Note: the PDK is modified. The flow below ran on ASAP7 with modified .lib files, in which the cells' delays, pin capacitances and power were randomly rescaled. The results are therefore not those of the original ASAP7. The other PDK files (.lef, .gds, wire RC) are unchanged.

File: src/rtl/ex_muldiv.sv
// ex_muldiv: EX-stage multiply/divide unit with HI/LO (cpu_clk, reset, op_valid/func/dataA/dataB/mthi/mtlo/flush in; stall_req/busy/hi/lo/div_by_zero out)
module ex_muldiv (
  input  logic        cpu_clk,
  input  logic        reset,
  input  logic        op_valid,
  input  logic [5:0]  func,
  input  logic [31:0] dataA,
  input  logic [31:0] dataB,
  input  logic        mthi,
  input  logic        mtlo,
  input  logic        flush,
  output logic        stall_req,
  output logic        busy,
  output logic [31:0] hi,
  output logic [31:0] lo,
  output logic        div_by_zero
);
  typedef enum logic [1:0] {IDLE, DIV, FIX, DONE} state_t;
  state_t      state_q, state_d;
  logic [4:0]  count_q, count_d;
  logic [31:0] rem_q, rem_d, quo_q, quo_d, dvs_q, dvs_d, a_raw_q, a_raw_d;
  logic [31:0] hi_q, hi_d, lo_q, lo_d;
  logic        sign_a_q, sign_a_d, sign_b_q, sign_b_d, sgn_q, sgn_d;
  logic        div_by_zero_q, div_by_zero_d;
  logic        is_signed, is_mul, is_div, ge, dz;
  logic [63:0] ax, bx, prod;
  logic [31:0] sub, q_fix, r_fix;
  assign is_signed = ~func[0];
  assign is_mul    = op_valid && (func == 6'h18 || func == 6'h19);
  assign is_div    = op_valid && (func == 6'h1A || func == 6'h1B);
  assign ax        = {{32{is_signed & dataA[31]}}, dataA};
  assign bx        = {{32{is_signed & dataB[31]}}, dataB};
  assign prod      = ax * bx;
  assign ge        = {rem_q, quo_q[31]} >= {1'b0, dvs_q};
  assign sub       = {rem_q[30:0], quo_q[31]} - dvs_q;
  assign q_fix     = (sgn_q && (sign_a_q ^ sign_b_q)) ? -quo_q : quo_q;
  assign r_fix     = (sgn_q && sign_a_q) ? -rem_q : rem_q;
  assign dz        = dvs_q == 32'd0;
  assign stall_req = !reset && !flush &&
                     ((state_q == IDLE && is_div) || state_q == DIV || state_q == FIX);
  assign busy        = state_q == DIV || state_q == FIX;
  assign hi          = hi_q;
  assign lo          = lo_q;
  assign div_by_zero = div_by_zero_q;
  always_comb begin
    state_d       = state_q;
    count_d       = count_q;
    rem_d         = rem_q;
    quo_d         = quo_q;
    dvs_d         = dvs_q;
    a_raw_d       = a_raw_q;
    sign_a_d      = sign_a_q;
    sign_b_d      = sign_b_q;
    sgn_d         = sgn_q;
    hi_d          = hi_q;
    lo_d          = lo_q;
    div_by_zero_d = 1'b0;
    if (flush) begin
      state_d = IDLE;
    end else begin
      case (state_q)
        IDLE: begin
          hi_d = is_mul ? prod[63:32] : (mthi ? dataA : hi_q);
          lo_d = is_mul ? prod[31:0] : (mtlo ? dataA : lo_q);
          if (is_div) begin
            state_d  = DIV;
            count_d  = 5'd0;
            rem_d    = 32'd0;
            sgn_d    = is_signed;
            sign_a_d = is_signed & dataA[31];
            sign_b_d = is_signed & dataB[31];
            quo_d    = (is_signed & dataA[31]) ? -dataA : dataA;
            dvs_d    = (is_signed & dataB[31]) ? -dataB : dataB;
            a_raw_d  = dataA;
          end
        end
        DIV: begin
          // quo_q shifts the dividend out of its MSB while quotient bits enter at the LSB
          rem_d   = ge ? sub : {rem_q[30:0], quo_q[31]};
          quo_d   = {quo_q[30:0], ge};
          count_d = count_q + 5'd1;
          state_d = count_q == 5'd31 ? FIX : DIV;
        end
        FIX: begin
          lo_d          = dz ? 32'hFFFF_FFFF : q_fix;
          hi_d          = dz ? a_raw_q : r_fix;
          div_by_zero_d = dz;
          state_d       = DONE;
        end
        DONE: state_d = IDLE;
      endcase
    end
  end
  always_ff @(posedge cpu_clk or posedge reset) begin
    if (reset) begin
      state_q       <= IDLE;
      count_q       <= 5'd0;
      rem_q         <= 32'd0;
      quo_q         <= 32'd0;
      dvs_q         <= 32'd0;
      a_raw_q       <= 32'd0;
      sign_a_q      <= 1'b0;
      sign_b_q      <= 1'b0;
      sgn_q         <= 1'b0;
      hi_q          <= 32'd0;
      lo_q          <= 32'd0;
      div_by_zero_q <= 1'b0;
    end else begin
      state_q       <= state_d;
      count_q       <= count_d;
      rem_q         <= rem_d;
      quo_q         <= quo_d;
      dvs_q         <= dvs_d;
      a_raw_q       <= a_raw_d;
      sign_a_q      <= sign_a_d;
      sign_b_q      <= sign_b_d;
      sgn_q         <= sgn_d;
      hi_q          <= hi_d;
      lo_q          <= lo_d;
      div_by_zero_q <= div_by_zero_d;
    end
  end
endmodule

File: config.mk
export PLATFORM = asap7
export DESIGN_NAME = ex_muldiv
export DESIGN_NICKNAME = d
export VERILOG_FILES = /design/src/rtl/ex_muldiv.sv
export SDC_FILE = /design/constraint.sdc
export NUM_CORES = 2
export LEC_CHECK = 0
export BC_NLDM_LIB_FILES = /design/modified/asap7sc7p5t_AO_RVT_FF_nldm_211120.lib /design/modified/asap7sc7p5t_INVBUF_RVT_FF_nldm_220122.lib /design/modified/asap7sc7p5t_OA_RVT_FF_nldm_211120.lib /design/modified/asap7sc7p5t_SIMPLE_RVT_FF_nldm_211120.lib /design/modified/asap7sc7p5t_SEQ_RVT_FF_nldm_220123.lib
export BUFFER_PORTS_ARGS = -buffer_cell BUFx2_ASAP7_75t_R
export CORE_MARGIN = 0.75
export CORE_UTILIZATION = 60
export CORNER = BC
export DETAILED_ROUTE_END_ITERATION = 10
export GPL_TIMING_DRIVEN = 0
export PLACE_DENSITY = 0.84
export SYNTH_ARGS = -nofsm -noshare
export SYNTH_HDL_FRONTEND = slang
export SYNTH_SLANG_ARGS = --single-unit
File: constraint.sdc
# times in ps, capacitances in fF
create_clock -name cpu_clk -period 1180 [get_ports cpu_clk]
set_clock_uncertainty 15 [all_clocks]
set_input_delay 177 -clock cpu_clk [delete_from_list [all_inputs] [get_ports cpu_clk]]
set_output_delay 177 -clock cpu_clk [all_outputs]
set_load 2 [all_outputs]
File: asap7_excerpts/config.mk
# From asap7/config.mk (excerpt)
# The design's config.mk overrides what is set with ?=.
export DONT_USE_CELLS          = *x1p*_ASAP7* *xp*_ASAP7*
export DONT_USE_CELLS          += SDF* ICG*
export IO_PLACER_H             ?= M4
export IO_PLACER_V             ?= M5
export MIN_ROUTING_LAYER       ?= M2
export MIN_CLK_ROUTING_LAYER   ?= M4
export MAX_ROUTING_LAYER       ?= M7
File: asap7_excerpts/tech.lef
# From asap7/lef/asap7_tech_1x_201209.lef (excerpt)
LAYER M1
  TYPE ROUTING ;
  DIRECTION VERTICAL ;
  PITCH 0.036 ;
  WIDTH 0.018 ;
END M1
LAYER M2
  TYPE ROUTING ;
  DIRECTION HORIZONTAL ;
  WIDTH 0.018 ;
  PITCH 0.045 0.036 ;
END M2
LAYER M3
  TYPE ROUTING ;
  DIRECTION VERTICAL ;
  PITCH 0.036 ;
  WIDTH 0.018 ;
END M3
LAYER M4
  TYPE ROUTING ;
  DIRECTION HORIZONTAL ;
  PITCH 0.048 ;
  WIDTH 0.024 ;
END M4
LAYER M5
  TYPE ROUTING ;
  DIRECTION VERTICAL ;
  PITCH 0.048 ;
  WIDTH 0.024 ;
END M5
LAYER M6
  TYPE ROUTING ;
  DIRECTION HORIZONTAL ;
  PITCH 0.064 ;
  WIDTH 0.032 ;
END M6
LAYER M7
  TYPE ROUTING ;
  DIRECTION VERTICAL ;
  PITCH 0.064 ;
  WIDTH 0.032 ;
  TYPE ROUTING ;
  DIRECTION VERTICAL ;
END M7
# From asap7/lef/asap7sc7p5t_28_R_1x_220121a.lef (excerpt)
SITE asap7sc7p5t
  CLASS CORE ;
  SIZE 0.054 BY 0.270 ;
END asap7sc7p5t
File: asap7_excerpts/setRC.tcl
# From asap7/setRC.tcl (excerpt)
# kohm/um and fF/um, for estimates until the routed wires are extracted.
set_layer_rc -layer M2 -resistance 4.62311E-02 -capacitance 1.84542E-01
set_layer_rc -layer M3 -resistance 3.63251E-02 -capacitance 1.53955E-01
set_layer_rc -layer M4 -resistance 2.03083E-02 -capacitance 1.89434E-01
set_layer_rc -layer M5 -resistance 1.93005E-02 -capacitance 1.71593E-01
set_layer_rc -layer M6 -resistance 1.18619E-02 -capacitance 1.76146E-01
set_layer_rc -layer M7 -resistance 1.25311E-02 -capacitance 1.47030E-01
set_wire_rc -signal -resistance 3.23151E-02 -capacitance 1.73323E-01
set_wire_rc -clock -resistance 5.13971E-02 -capacitance 1.44549E-01
File: asap7_excerpts/modified/cells.lib
/* modified .lib (not the original values) */
/* An excerpt, not the whole library; the values are the modified ones that the flow read. Cells:
   for some kinds of gate, the type with the most instances after synthesis. It also covers part of
   the worst setup path after layout. Delay tables are given for some arcs of that path, cut to the
   rows and columns near its slews and loads. Of an arc's conditions, only those that set its delay
   on the path are kept. Further tables are examples, with their first few index points only. All
   files have the units and conditions of the first. Other cells, attributes and tables are omitted.
   */
/* /design/modified/asap7sc7p5t_AO_RVT_FF_nldm_211120.lib (modified) */
library (asap7sc7p5t_AO_RVT_FF_nldm_211120) {
  delay_model : table_lookup;
  capacitive_load_unit (1,ff);
  leakage_power_unit : "1pW";
  time_unit : "1ps";
  voltage_unit : "1V";
  nom_voltage : 0.77;
  lu_table_template (delay_template_7x7_x1) {
    variable_1 : input_net_transition;
    variable_2 : total_output_net_capacitance;
  }
  cell (AO21x1_ASAP7_75t_R) {
    area : 0.08748;
    leakage_power () {
      value : 68.0725;
    }
    pin (Y) {
      direction : output;
      function : "(A1 * A2) + (B)";
    }
    pin (A1) {
      direction : input;
      capacitance : 0.589008;
    }
    pin (A2) {
      direction : input;
      capacitance : 0.602464;
    }
    pin (B) {
      direction : input;
      capacitance : 0.60274;
    }
  }
  cell (AOI21x1_ASAP7_75t_R) {
    area : 0.11664;
    pin (Y) {
      direction : output;
      function : "(!A1 * !B) + (!A2 * !B)";
      timing () {
        related_pin : "A2";
        timing_sense : negative_unate;
        timing_type : combinational;
        cell_rise (delay_template_7x7_x1) {
          index_1 ("10, 20");
          index_2 ("0.36, 0.72");
          values ( \
            "6.44541, 7.28363", \
            "7.79779, 8.78514" \
          );
        }
      }
    }
    pin (A1) {
      direction : input;
      capacitance : 1.1778;
    }
    pin (A2) {
      direction : input;
      capacitance : 1.03528;
    }
    pin (B) {
      direction : input;
      capacitance : 1.17954;
    }
  }
}
/* /design/modified/asap7sc7p5t_INVBUF_RVT_FF_nldm_220122.lib (modified) */
library (asap7sc7p5t_INVBUF_RVT_FF_nldm_211120) {
  lu_table_template (delay_template_7x7_x1) {
    variable_1 : input_net_transition;
    variable_2 : total_output_net_capacitance;
  }
  power_lut_template (power_template_7x7_x1) {
    variable_1 : input_transition_time;
    variable_2 : total_output_net_capacitance;
  }
  cell (BUFx2_ASAP7_75t_R) {
    area : 0.0729;
    leakage_power () {
      value : 101.765;
    }
    pin (Y) {
      direction : output;
      function : "A";
      timing () {
        related_pin : "A";
        timing_sense : positive_unate;
        timing_type : combinational;
        cell_fall (delay_template_7x7_x1) {
          index_1 ("5, 10, 20, 40");
          index_2 ("5.76, 11.52");
          values ( \
            "19.6152, 26.6266", \
            "21.2416, 28.2509", \
            "24.41, 31.3767", \
            "29.4732, 36.5314" \
          );
        }
      }
    }
    pin (A) {
      direction : input;
      capacitance : 0.577042;
    }
  }
  cell (INVx1_ASAP7_75t_R) {
    area : 0.04374;
    leakage_power () {
      value : 41.0964;
    }
    pin (Y) {
      direction : output;
      function : "!A";
      timing () {
        related_pin : "A";
        timing_sense : negative_unate;
        timing_type : combinational;
        cell_rise (delay_template_7x7_x1) {
          index_1 ("20, 40");
          index_2 ("2.88, 5.76, 11.52");
          values ( \
            "14.3061, 21.0733, 34.4534", \
            "19.0822, 27.2417, 40.8338" \
          );
        }
      }
      internal_power () {
        related_pin : "A";
        rise_power (power_template_7x7_x1) {
          index_1 ("5, 10");
          index_2 ("0.72, 1.44");
          values ( \
            "0.113963, 0.117372", \
            "0.109727, 0.111778" \
          );
        }
      }
    }
    pin (A) {
      direction : input;
      capacitance : 0.622182;
    }
  }
}
/* /design/modified/asap7sc7p5t_OA_RVT_FF_nldm_211120.lib (modified) */
library (asap7sc7p5t_OA_RVT_FF_nldm_211120) {
  lu_table_template (delay_template_7x7_x1) {
    variable_1 : input_net_transition;
    variable_2 : total_output_net_capacitance;
  }
  cell (OA211x2_ASAP7_75t_R) {
    area : 0.11664;
    pin (Y) {
      direction : output;
      function : "(A1 * B * C) + (A2 * B * C)";
      timing () {
        related_pin : "C";
        timing_sense : positive_unate;
        timing_type : combinational;
        when : "(A1 * A2 * B)";
        cell_fall (delay_template_7x7_x1) {
          index_1 ("5, 10, 20");
          index_2 ("1.44, 2.88");
          values ( \
            "29.0438, 32.1515", \
            "30.6775, 33.7995", \
            "34.1879, 37.3151" \
          );
        }
      }
    }
    pin (A1) {
      direction : input;
      capacitance : 0.638576;
    }
    pin (A2) {
      direction : input;
      capacitance : 0.673094;
    }
    pin (B) {
      direction : input;
      capacitance : 0.51568;
    }
    pin (C) {
      direction : input;
      capacitance : 0.527768;
    }
  }
  cell (OA21x2_ASAP7_75t_R) {
    area : 0.10206;
    leakage_power () {
      value : 78.1394;
    }
    pin (Y) {
      direction : output;
      function : "(A1 * B) + (A2 * B)";
    }
    pin (A1) {
      direction : input;
      capacitance : 0.729661;
    }
    pin (A2) {
      direction : input;
      capacitance : 0.765218;
    }
    pin (B) {
      direction : input;
      capacitance : 0.750859;
    }
  }
}
/* /design/modified/asap7sc7p5t_SIMPLE_RVT_FF_nldm_211120.lib (modified) */
library (asap7sc7p5t_SIMPLE_RVT_FF_nldm_250407) {
  lu_table_template (delay_template_7x7) {
    variable_1 : input_net_transition;
    variable_2 : total_output_net_capacitance;
  }
  power_lut_template (power_template_7x7) {
    variable_1 : input_transition_time;
    variable_2 : total_output_net_capacitance;
  }
  cell (AND2x2_ASAP7_75t_R) {
    area : 0.08748;
    cell_leakage_power : 103.27;
    leakage_power () {
      value : 103.27;
    }
    pin (Y) {
      direction : output;
      function : "(A * B)";
      timing () {
        related_pin : "B";
        timing_sense : positive_unate;
        timing_type : combinational;
        cell_rise (delay_template_7x7) {
          index_1 ("20, 40, 80, 160");
          index_2 ("1.44, 2.88");
          values ( \
            "14.379, 16.3034", \
            "17.094, 19.0573", \
            "20.626, 22.6252", \
            "24.8461, 27.0136" \
          );
        }
      }
      internal_power () {
        related_pin : "B";
        rise_power (power_template_7x7) {
          index_1 ("5, 10");
          index_2 ("1.44, 2.88, 5.76");
          values ( \
            "0.43888, 0.453536, 0.467642", \
            "0.432244, 0.445054, 0.460588" \
          );
        }
      }
    }
    pin (A) {
      direction : input;
      capacitance : 0.565527;
    }
    pin (B) {
      direction : input;
      capacitance : 0.577011;
    }
  }
  cell (FAx1_ASAP7_75t_R) {
    area : 0.20412;
    cell_leakage_power : 186.15;
    leakage_power () {
      value : 186.15;
    }
    pin (CON) {
      direction : output;
      function : "(!A * !B) + (!A * !CI) + (!B * !CI)";
      internal_power () {
        related_pin : "CI";
        rise_power (power_template_7x7) {
          index_1 ("5, 10, 20");
          index_2 ("0.72, 1.44");
          values ( \
            "0.372105, 0.374668", \
            "0.366629, 0.370648", \
            "0.358013, 0.363874" \
          );
        }
      }
    }
    pin (SN) {
      direction : output;
      function : "(A * B * !CI) + (A * !B * CI) + (!A * B * CI) + (!A * !B * !CI)";
    }
    pin (A) {
      direction : input;
      capacitance : 2.18631;
    }
    pin (B) {
      direction : input;
      capacitance : 2.39892;
    }
    pin (CI) {
      direction : input;
      capacitance : 1.76688;
    }
  }
  cell (MAJx2_ASAP7_75t_R) {
    area : 0.13122;
    pin (Y) {
      direction : output;
      function : "(A * B) + (A * C) + (B * C)";
      timing () {
        related_pin : "C";
        timing_sense : positive_unate;
        timing_type : combinational;
        when : "(!A * B)";
        cell_fall (delay_template_7x7) {
          index_1 ("5, 10, 20");
          index_2 ("1.44, 2.88, 5.76");
          values ( \
            "11.6872, 13.2143, 15.732", \
            "12.4996, 14.0253, 16.5464", \
            "13.9651, 15.4875, 18.01" \
          );
        }
      }
    }
    pin (A) {
      direction : input;
      capacitance : 0.706295;
    }
    pin (B) {
      direction : input;
      capacitance : 1.33825;
    }
    pin (C) {
      direction : input;
      capacitance : 1.15245;
    }
  }
  cell (NAND2x1_ASAP7_75t_R) {
    area : 0.08748;
    cell_leakage_power : 57.688;
    leakage_power () {
      value : 57.688;
    }
    pin (Y) {
      direction : output;
      function : "(!A) + (!B)";
      timing () {
        related_pin : "B";
        timing_sense : negative_unate;
        timing_type : combinational;
        cell_fall (delay_template_7x7) {
          index_1 ("40, 80");
          index_2 ("1.44, 2.88, 5.76");
          values ( \
            "12.0323, 17.0427, 24.8612", \
            "14.415, 21.1352, 31.5936" \
          );
        }
      }
    }
    pin (A) {
      direction : input;
      capacitance : 0.938713;
    }
    pin (B) {
      direction : input;
      capacitance : 0.940078;
    }
  }
  cell (NOR2x1_ASAP7_75t_R) {
    area : 0.08748;
    cell_leakage_power : 46.3316;
    leakage_power () {
      value : 46.3316;
    }
    pin (Y) {
      direction : output;
      function : "(!A * !B)";
      timing () {
        related_pin : "B";
        timing_sense : negative_unate;
        timing_type : combinational;
        cell_rise (delay_template_7x7) {
          index_1 ("5, 10, 20, 40");
          index_2 ("1.44, 2.88");
          values ( \
            "8.88763, 13.1265", \
            "10.5617, 14.8352", \
            "13.3308, 18.3326", \
            "16.9185, 23.4496" \
          );
        }
      }
    }
    pin (A) {
      direction : input;
      capacitance : 1.32912;
    }
    pin (B) {
      direction : input;
      capacitance : 1.34711;
    }
  }
  cell (OR3x1_ASAP7_75t_R) {
    area : 0.08748;
    cell_leakage_power : 43.684;
    leakage_power () {
      value : 43.684;
    }
    pin (Y) {
      direction : output;
      function : "(A) + (B) + (C)";
      timing () {
        related_pin : "C";
        timing_sense : positive_unate;
        timing_type : combinational;
        cell_fall (delay_template_7x7) {
          index_1 ("5, 10");
          index_2 ("0.72, 1.44");
          values ( \
            "12.2438, 13.8354", \
            "12.7921, 14.3831" \
          );
        }
      }
    }
    pin (A) {
      direction : input;
      capacitance : 0.777897;
    }
    pin (B) {
      direction : input;
      capacitance : 0.729693;
    }
    pin (C) {
      direction : input;
      capacitance : 0.769059;
    }
  }
  cell (TIEHIx1_ASAP7_75t_R) {
    area : 0.04374;
    cell_leakage_power : 0.570798;
    leakage_power () {
      value : 0.570798;
    }
    pin (H) {
      direction : output;
      function : "1";
    }
  }
  cell (XNOR2x2_ASAP7_75t_R) {
    area : 0.16038;
    cell_leakage_power : 191.413;
    leakage_power () {
      value : 191.413;
    }
    pin (Y) {
      direction : output;
      function : "(A * B) + (!A * !B)";
      timing () {
        related_pin : "B";
        timing_sense : positive_unate;
        timing_type : combinational;
        when : "A";
        cell_fall (delay_template_7x7) {
          index_1 ("10, 20, 40");
          index_2 ("1.44, 2.88, 5.76, 11.52");
          values ( \
            "21.5882, 24.4197, 29.0959, 37.1971", \
            "23.9386, 26.7546, 31.4454, 39.5564", \
            "27.8695, 30.7861, 35.5468, 43.7291" \
          );
        }
      }
      timing () {
        related_pin : "B";
        timing_sense : negative_unate;
        timing_type : combinational;
        when : "!A";
        cell_fall (delay_template_7x7) {
          index_1 ("10, 20, 40");
          index_2 ("1.44, 2.88, 5.76, 11.52");
          values ( \
            "28.3361, 31.1847, 35.8601, 43.9891", \
            "30.4374, 33.2874, 37.9734, 46.1127", \
            "33.3446, 36.1684, 40.8142, 48.9464" \
          );
        }
      }
    }
    pin (A) {
      direction : input;
      capacitance : 1.34198;
    }
    pin (B) {
      direction : input;
      capacitance : 1.25778;
    }
  }
}
/* /design/modified/asap7sc7p5t_SEQ_RVT_FF_nldm_220123.lib (modified) */
library (asap7sc7p5t_SEQ_RVT_FF_nldm_220123) {
  lu_table_template (delay_template_7x7) {
    variable_1 : input_net_transition;
    variable_2 : total_output_net_capacitance;
  }
  cell (DFFASRHQNx1_ASAP7_75t_R) {
    area : 0.37908;
    leakage_power () {
      value : 129.656;
    }
    pin (QN) {
      direction : output;
      function : "IQN";
      timing () {
        related_pin : "CLK";
        timing_sense : non_unate;
        timing_type : rising_edge;
        cell_rise (delay_template_7x7) {
          index_1 ("5, 10");
          index_2 ("0.72, 1.44, 2.88");
          values ( \
            "31.4023, 34.4044, 39.3596", \
            "32.6902, 35.7008, 40.6584" \
          );
        }
      }
    }
    pin (CLK) {
      direction : input;
      capacitance : 0.437742;
    }
    pin (D) {
      direction : input;
      capacitance : 0.542383;
    }
    pin (RESETN) {
      direction : input;
      capacitance : 0.698531;
    }
    pin (SETN) {
      direction : input;
      capacitance : 1.01308;
    }
    ff (IQN,IQNN) {
      clear : "!SETN";
      clocked_on : "CLK";
      next_state : "!D";
      preset : "!RESETN";
    }
  }
}
The following results are with the modified .lib, not the original.
# Cells and area after synthesis, for the excerpt's cell types
[synth_cell_usage] lib_cell="INVx1" n=1964 total_area_um2=85.905
[synth_cell_usage] lib_cell="AND2x2" n=1061 total_area_um2=92.816
[synth_cell_usage] lib_cell="FAx1" n=1034 total_area_um2=211.060
[synth_cell_usage] lib_cell="BUFx2" n=421 total_area_um2=30.691
[synth_cell_usage] lib_cell="XNOR2x2" n=415 total_area_um2=66.558
[synth_cell_usage] lib_cell="NAND2x1" n=287 total_area_um2=25.107
[synth_cell_usage] lib_cell="AO21x1" n=216 total_area_um2=18.896
[synth_cell_usage] lib_cell="DFFASRHQNx1" n=203 total_area_um2=76.953
[synth_cell_usage] lib_cell="OA21x2" n=184 total_area_um2=18.779
[synth_cell_usage] lib_cell="NOR2x1" n=183 total_area_um2=16.009
[synth_cell_usage] lib_cell="MAJx2" n=142 total_area_um2=18.633
[synth_cell_usage] lib_cell="OR3x1" n=114 total_area_um2=9.973
[synth_cell_usage] lib_cell="OA211x2" n=85 total_area_um2=9.914
[synth_cell_usage] lib_cell="AOI21x1" n=60 total_area_um2=6.998
[synth_cell_usage] lib_cell="TIEHIx1" n=1 total_area_um2=0.044
[synth_cell_usage] lib_cell="types not in the excerpt (31)" n=731 total_area_um2=90.629
[synth_cell_usage] lib_cell="all cells" n=7101 total_area_um2=778.966

# Slew, load and delay along the final worst setup path
# With extracted wires. A load is pins plus wire; the timer also models wire resistance, so a delay can differ from the table's value at that load.
[layout_path_start] path_kind="input to register" port_arrival_ps=177.0
[layout_arcs] lib_cell="BUFx2" arc="A->Y" edges="fall->fall" input_wire_delay_ps=0.2 input_slew_ps=0.5 output_load_fF=8.18 cell_delay_ps=19.6
[layout_arcs] lib_cell="INVx1" arc="A->Y" edges="fall->rise" input_wire_delay_ps=3.0 input_slew_ps=27.3 output_load_fF=7.31 cell_delay_ps=26.1
[layout_arcs] lib_cell="AND2x2" arc="B->Y" edges="rise->rise" input_wire_delay_ps=0.5 input_slew_ps=44.5 output_load_fF=1.94 cell_delay_ps=18.1
[layout_arcs] lib_cell="BUFx2" arc="A->Y" edges="rise->rise" input_wire_delay_ps=0.1 input_slew_ps=8.3 output_load_fF=10.61 cell_delay_ps=25.9
[layout_arcs] lib_cell="BUFx2" arc="A->Y" edges="rise->rise" input_wire_delay_ps=3.3 input_slew_ps=38.2 output_load_fF=15.69 cell_delay_ps=35.1
[layout_arcs] lib_cell="BUFx2" arc="A->Y" edges="rise->rise" input_wire_delay_ps=9.5 input_slew_ps=62.1 output_load_fF=12.95 cell_delay_ps=38.0
[layout_arcs] lib_cell="NAND2x1" arc="B->Y" edges="rise->fall" input_wire_delay_ps=5.2 input_slew_ps=48.2 output_load_fF=2.63 cell_delay_ps=16.8
[layout_arcs] lib_cell="FAx1" arc="B->CON" edges="fall->rise" input_wire_delay_ps=0.3 input_slew_ps=23.2 output_load_fF=8.03 cell_delay_ps=33.3
[layout_arcs] lib_cell="XNOR2x2" arc="A->Y" edges="rise->rise" input_wire_delay_ps=3.5 input_slew_ps=67.8 output_load_fF=6.46 cell_delay_ps=40.3
[layout_arcs] lib_cell="XNOR2x2" arc="B->Y" edges="rise->fall" input_wire_delay_ps=0.2 input_slew_ps=27.4 output_load_fF=10.45 cell_delay_ps=45.2
[layout_arcs] lib_cell="AO21x1" arc="B->Y" edges="fall->fall" input_wire_delay_ps=0.8 input_slew_ps=36.0 output_load_fF=2.95 cell_delay_ps=22.4
[layout_arcs] lib_cell="NOR2x1" arc="B->Y" edges="fall->rise" input_wire_delay_ps=0.1 input_slew_ps=15.5 output_load_fF=1.56 cell_delay_ps=12.4
[layout_arcs] lib_cell="(+12 left out)"
[layout_arcs] lib_cell="BUFx2" arc="A->Y" edges="fall->fall" input_wire_delay_ps=0.1 input_slew_ps=12.9 output_load_fF=5.86 cell_delay_ps=21.9
[layout_arcs] lib_cell="XOR2x2" arc="B->Y" edges="fall->rise" input_wire_delay_ps=0.7 input_slew_ps=18.8 output_load_fF=6.51 cell_delay_ps=39.4
[layout_arcs] lib_cell="NAND2x1" arc="A->Y" edges="rise->fall" input_wire_delay_ps=0.8 input_slew_ps=27.4 output_load_fF=1.74 cell_delay_ps=10.7
[layout_arcs] lib_cell="OA21x2" arc="A2->Y" edges="fall->fall" input_wire_delay_ps=0.1 input_slew_ps=13.3 output_load_fF=2.38 cell_delay_ps=22.2
[layout_arcs] lib_cell="MAJx2" arc="C->Y" edges="fall->fall" input_wire_delay_ps=0.2 input_slew_ps=11.4 output_load_fF=1.23 cell_delay_ps=12.5
[layout_arcs] lib_cell="MAJx2" arc="C->Y" edges="fall->fall" input_wire_delay_ps=0.1 input_slew_ps=5.3 output_load_fF=0.97 cell_delay_ps=11.2
[layout_arcs] lib_cell="OR3x1" arc="C->Y" edges="fall->fall" input_wire_delay_ps=0.1 input_slew_ps=5.4 output_load_fF=0.87 cell_delay_ps=12.6
[layout_arcs] lib_cell="OA211x2" arc="B->Y" edges="fall->fall" input_wire_delay_ps=0.1 input_slew_ps=5.8 output_load_fF=0.63 cell_delay_ps=25.9
[layout_arcs] lib_cell="OA211x2" arc="C->Y" edges="fall->fall" input_wire_delay_ps=0.0 input_slew_ps=9.8 output_load_fF=1.30 cell_delay_ps=30.3
[layout_arcs] lib_cell="XNOR2x2" arc="B->Y" edges="fall->fall" input_wire_delay_ps=0.1 input_slew_ps=11.4 output_load_fF=1.34 cell_delay_ps=21.7
[layout_arcs] lib_cell="AO21x1" arc="A2->Y" edges="fall->fall" input_wire_delay_ps=0.3 input_slew_ps=9.2 output_load_fF=2.46 cell_delay_ps=15.9
[layout_arcs] lib_cell="AOI21x1" arc="A2->Y" edges="fall->rise" input_wire_delay_ps=0.6 input_slew_ps=13.9 output_load_fF=0.69 cell_delay_ps=7.8
[layout_capture] t_arrival_ps=1052.9 t_required_ps=1216.5 path_slack_ps=163.6

The following results are with the modified .lib, not the original.
==> out/results.ini <==
[clock_network]
cts_setup_buffers=0
post_cts_resized=0
htreeDepth=1
hold_buffers=0
worstSkewPairLatency_ps=66
cts_tree=done
clk_path_buf_depth=3
numCtsBuffers=12
root_buffer=BUFx8
clk_pin_slew_ps=15
cts.sinks=203

[finish]
nets=8554
area_growth_pct=4.399
nFillCells=6435
drive_gt1_share_pct=37.13
antennaDiodeCount=0

[detailed_routing]
firstDrtPassIters=5
drc=0
vias=60250
viasPerCell=7.741
drt_iter0_drc=1668
wl_m2_um=5188
post_drt_wl_per_cell_um=2.973
wl_m3_um=10920
drt-total-wl_um=23140
ant_nets=0
wl_m4_um=5137

[critical_path]
cp_slowest_cell=INVx1
cp.arrival_ps=1053
crit_path_end_kind=register
rr_worst_depth=15
reg2reg_slack_ps=750
start_kind=primary input
criticalPathCategory=in -> reg
crit_fanout=14
r2r-end=hi[29]
required_ps=1217
critPathMaxStageDelay_ps=85
r2r_start=rem_q[1]

[synth]
synthTopCellsByArea=FAx1 27%, AND2x2 12%, INVx1 11%
syn_area_um2=779.0
ys_types=46
synth-seq-cells=203
synth_top_cell_by_area=FAx1
synth_flop_cell=DFFASRHQNx1
synthArstFlopShare_pct=100.0
synth.most_common_cell=INVx1
synth_top_cell_area_share_pct=27.09
synth_simple_gate_area_share_pct=22.49
syn_area_per_cell_um2=0.1097
synth_commonest_cells=1964 x INVx1, 1061 x AND2x2, 1034 x FAx1
syn_inst=7101
ys_seq_area_share_pct=9.879
yosys_warnings=1
synth_comb_area_leader=adder cells
synth_xor_area_share_pct=12.42
synthAdderAreaFrac_pct=29.49
synth_compound_area_share_pct=10.68

[sta]
finalHoldViolations=0
worstMarginPinSlew_ps=207.2
slew_headroom_pct=35.25
rsz0062_at_grt=no
slew_violations=0
fin_setup_tns_ps=0
fmax_ghz=0.9839
setup_viol=0
period_share_pct=86.14
fin_crit_ps=1016

[die]
core_um2=1293
die-area_um2=1409
rows=133
ios=143
die_y_um=37.53
die_x_um=37.53
initial_core_util_pct=60.23

[global_route]
gr-usage-all-layers_pct=19.85
grt_first_pass_wirelength_um=33580
grt.overflow.total=0
grt_pass1_vias=56490
grt_max_degree=71

[flow_run]
maxCapViolCount=0

[min_path]
min_path_cells=1
min_path_type=reg -> reg
holdPathEnd=count_q[3]
holdCritStartpoint=count_q[3]

[outcome]
status=finished clean

[place]
place.gp.congestion=0.7109
dp_hpwl_um=19620
port_buffers=124

flip-flops by register name, indices dropped and copies added (netlist names):
register,count
count_q,5
hi,32
a_raw_q,32
lo,32
quo_q,32
rem_q,32
sgn_q,1
sign_b_q,1
dvs_q,32
div_by_zero,1
sign_a_q,1
state_q,2
worst max-delay path by stage:
| stage | from | endpoint | slack [ps] | cells after the start |
|---|---|---|---|---|
| 6_report | func[0] | hi[30] | 164 | 34 |
| 5_1_grt | func[0] | hi[30] | 154 | 34 |
| 4_1_cts | func[0] | hi[30] | 183 | 34 |
| 3_5_place_dp | func[0] | hi[30] | 118 | 34 |
| 3_3_place_gp | func[0] | hi[30] | 131 | 34 |
| 2_1_floorplan | func[0] | hi[30] | 233 | 34 |
placed cells by master (no fill, tap or decap), drive strengths merged, types with 5 or more instances in the layout:
cell          n
AND2       1061
AND3        133
AND4         35
AND5         16
AO21        217
AO22         17
AO221        38
AO32         37
AOI21        60
AOI211        8
BUF         568
DFFASRHQN   203
FA         1034
INV        1966
MAJ         142
NAND2       287
NAND3        10
NOR2        183
OA21        184
OA211        85
OA31          6
OAI21        77
OAI22         5
OR2         108
OR3         115
OR4          22
TIEHI       203
XNOR2       425
XOR2        177
cell families (layout without fill, tap and decap cells):
kind of cell	count (synthesis)	count (layout)
adders and majority gates	1176	1176
AOI/OAI and AO/OA	754	754
DFF	203	203
other	1	203
and+or+nand+nor	1976	1976
buffers and inverters	2389	2536
xor gates and xnor gates	602	602
critical path: cells and delay by family:
kind                       cells  cell delay [ps]
buffers and inverters         10              285
xor gates and xnor gates       5              178
adders and majority gates      7              165
and+or+nand+nor                6               81
AOI/OAI and AO/OA              6              125
layer usage:
| layer | part of all wire, % | vias to the layer above | GRT usage (%) |
|---|---|---|---|
| M1 | - | 18980 | - |
| M2 | 22 | 33140 | 38.57 |
| M3 | 47 | 6866 | 39.33 |
| M4 | 22 | 1140 | 11.38 |
| M5 | 7.4 | 112 | 8.492 |
| M6 | 0.55 | 21 | 0.2835 |
| M7 | 0.24 | - | 0.3591 |
stage by stage:
step	cell area, µm²	hold WS (ps)	std cells	setup WS, ps	utilization (%)
2_1_floorplan	787.8	16.58	7303	233.2	-
3_3_place_gp	806.6	17.77	7760	130.7	62.36
3_5_place_dp	807.5	18.15	7763	118.4	62.44
6_report	813.2	18.98	7783	163.6	62.88
5_1_grt	813.2	19.59	7783	154.2	62.88
4_1_cts	813.2	18.78	7783	182.7	62.88
cell type report:
type                       instances  area, µm²  share of cell area, %
tap                              333      9.710                  1.194
buffer                           425      31.19                  3.835
clock buffer                      16      4.753                 0.5845
sequential                       203      76.95                  9.463
multi-input combinational       4508      584.9                  71.92
tie                              203      8.879                  1.092
inverter                        1964      85.93                  10.57
timing repair buffer             127      10.00                  1.230
clock inverter                     4     0.9331                 0.1147
Power is left out: the tool's default activity adds up to more than one toggle a clock period on the data nets, which glitch-free logic cannot reach.
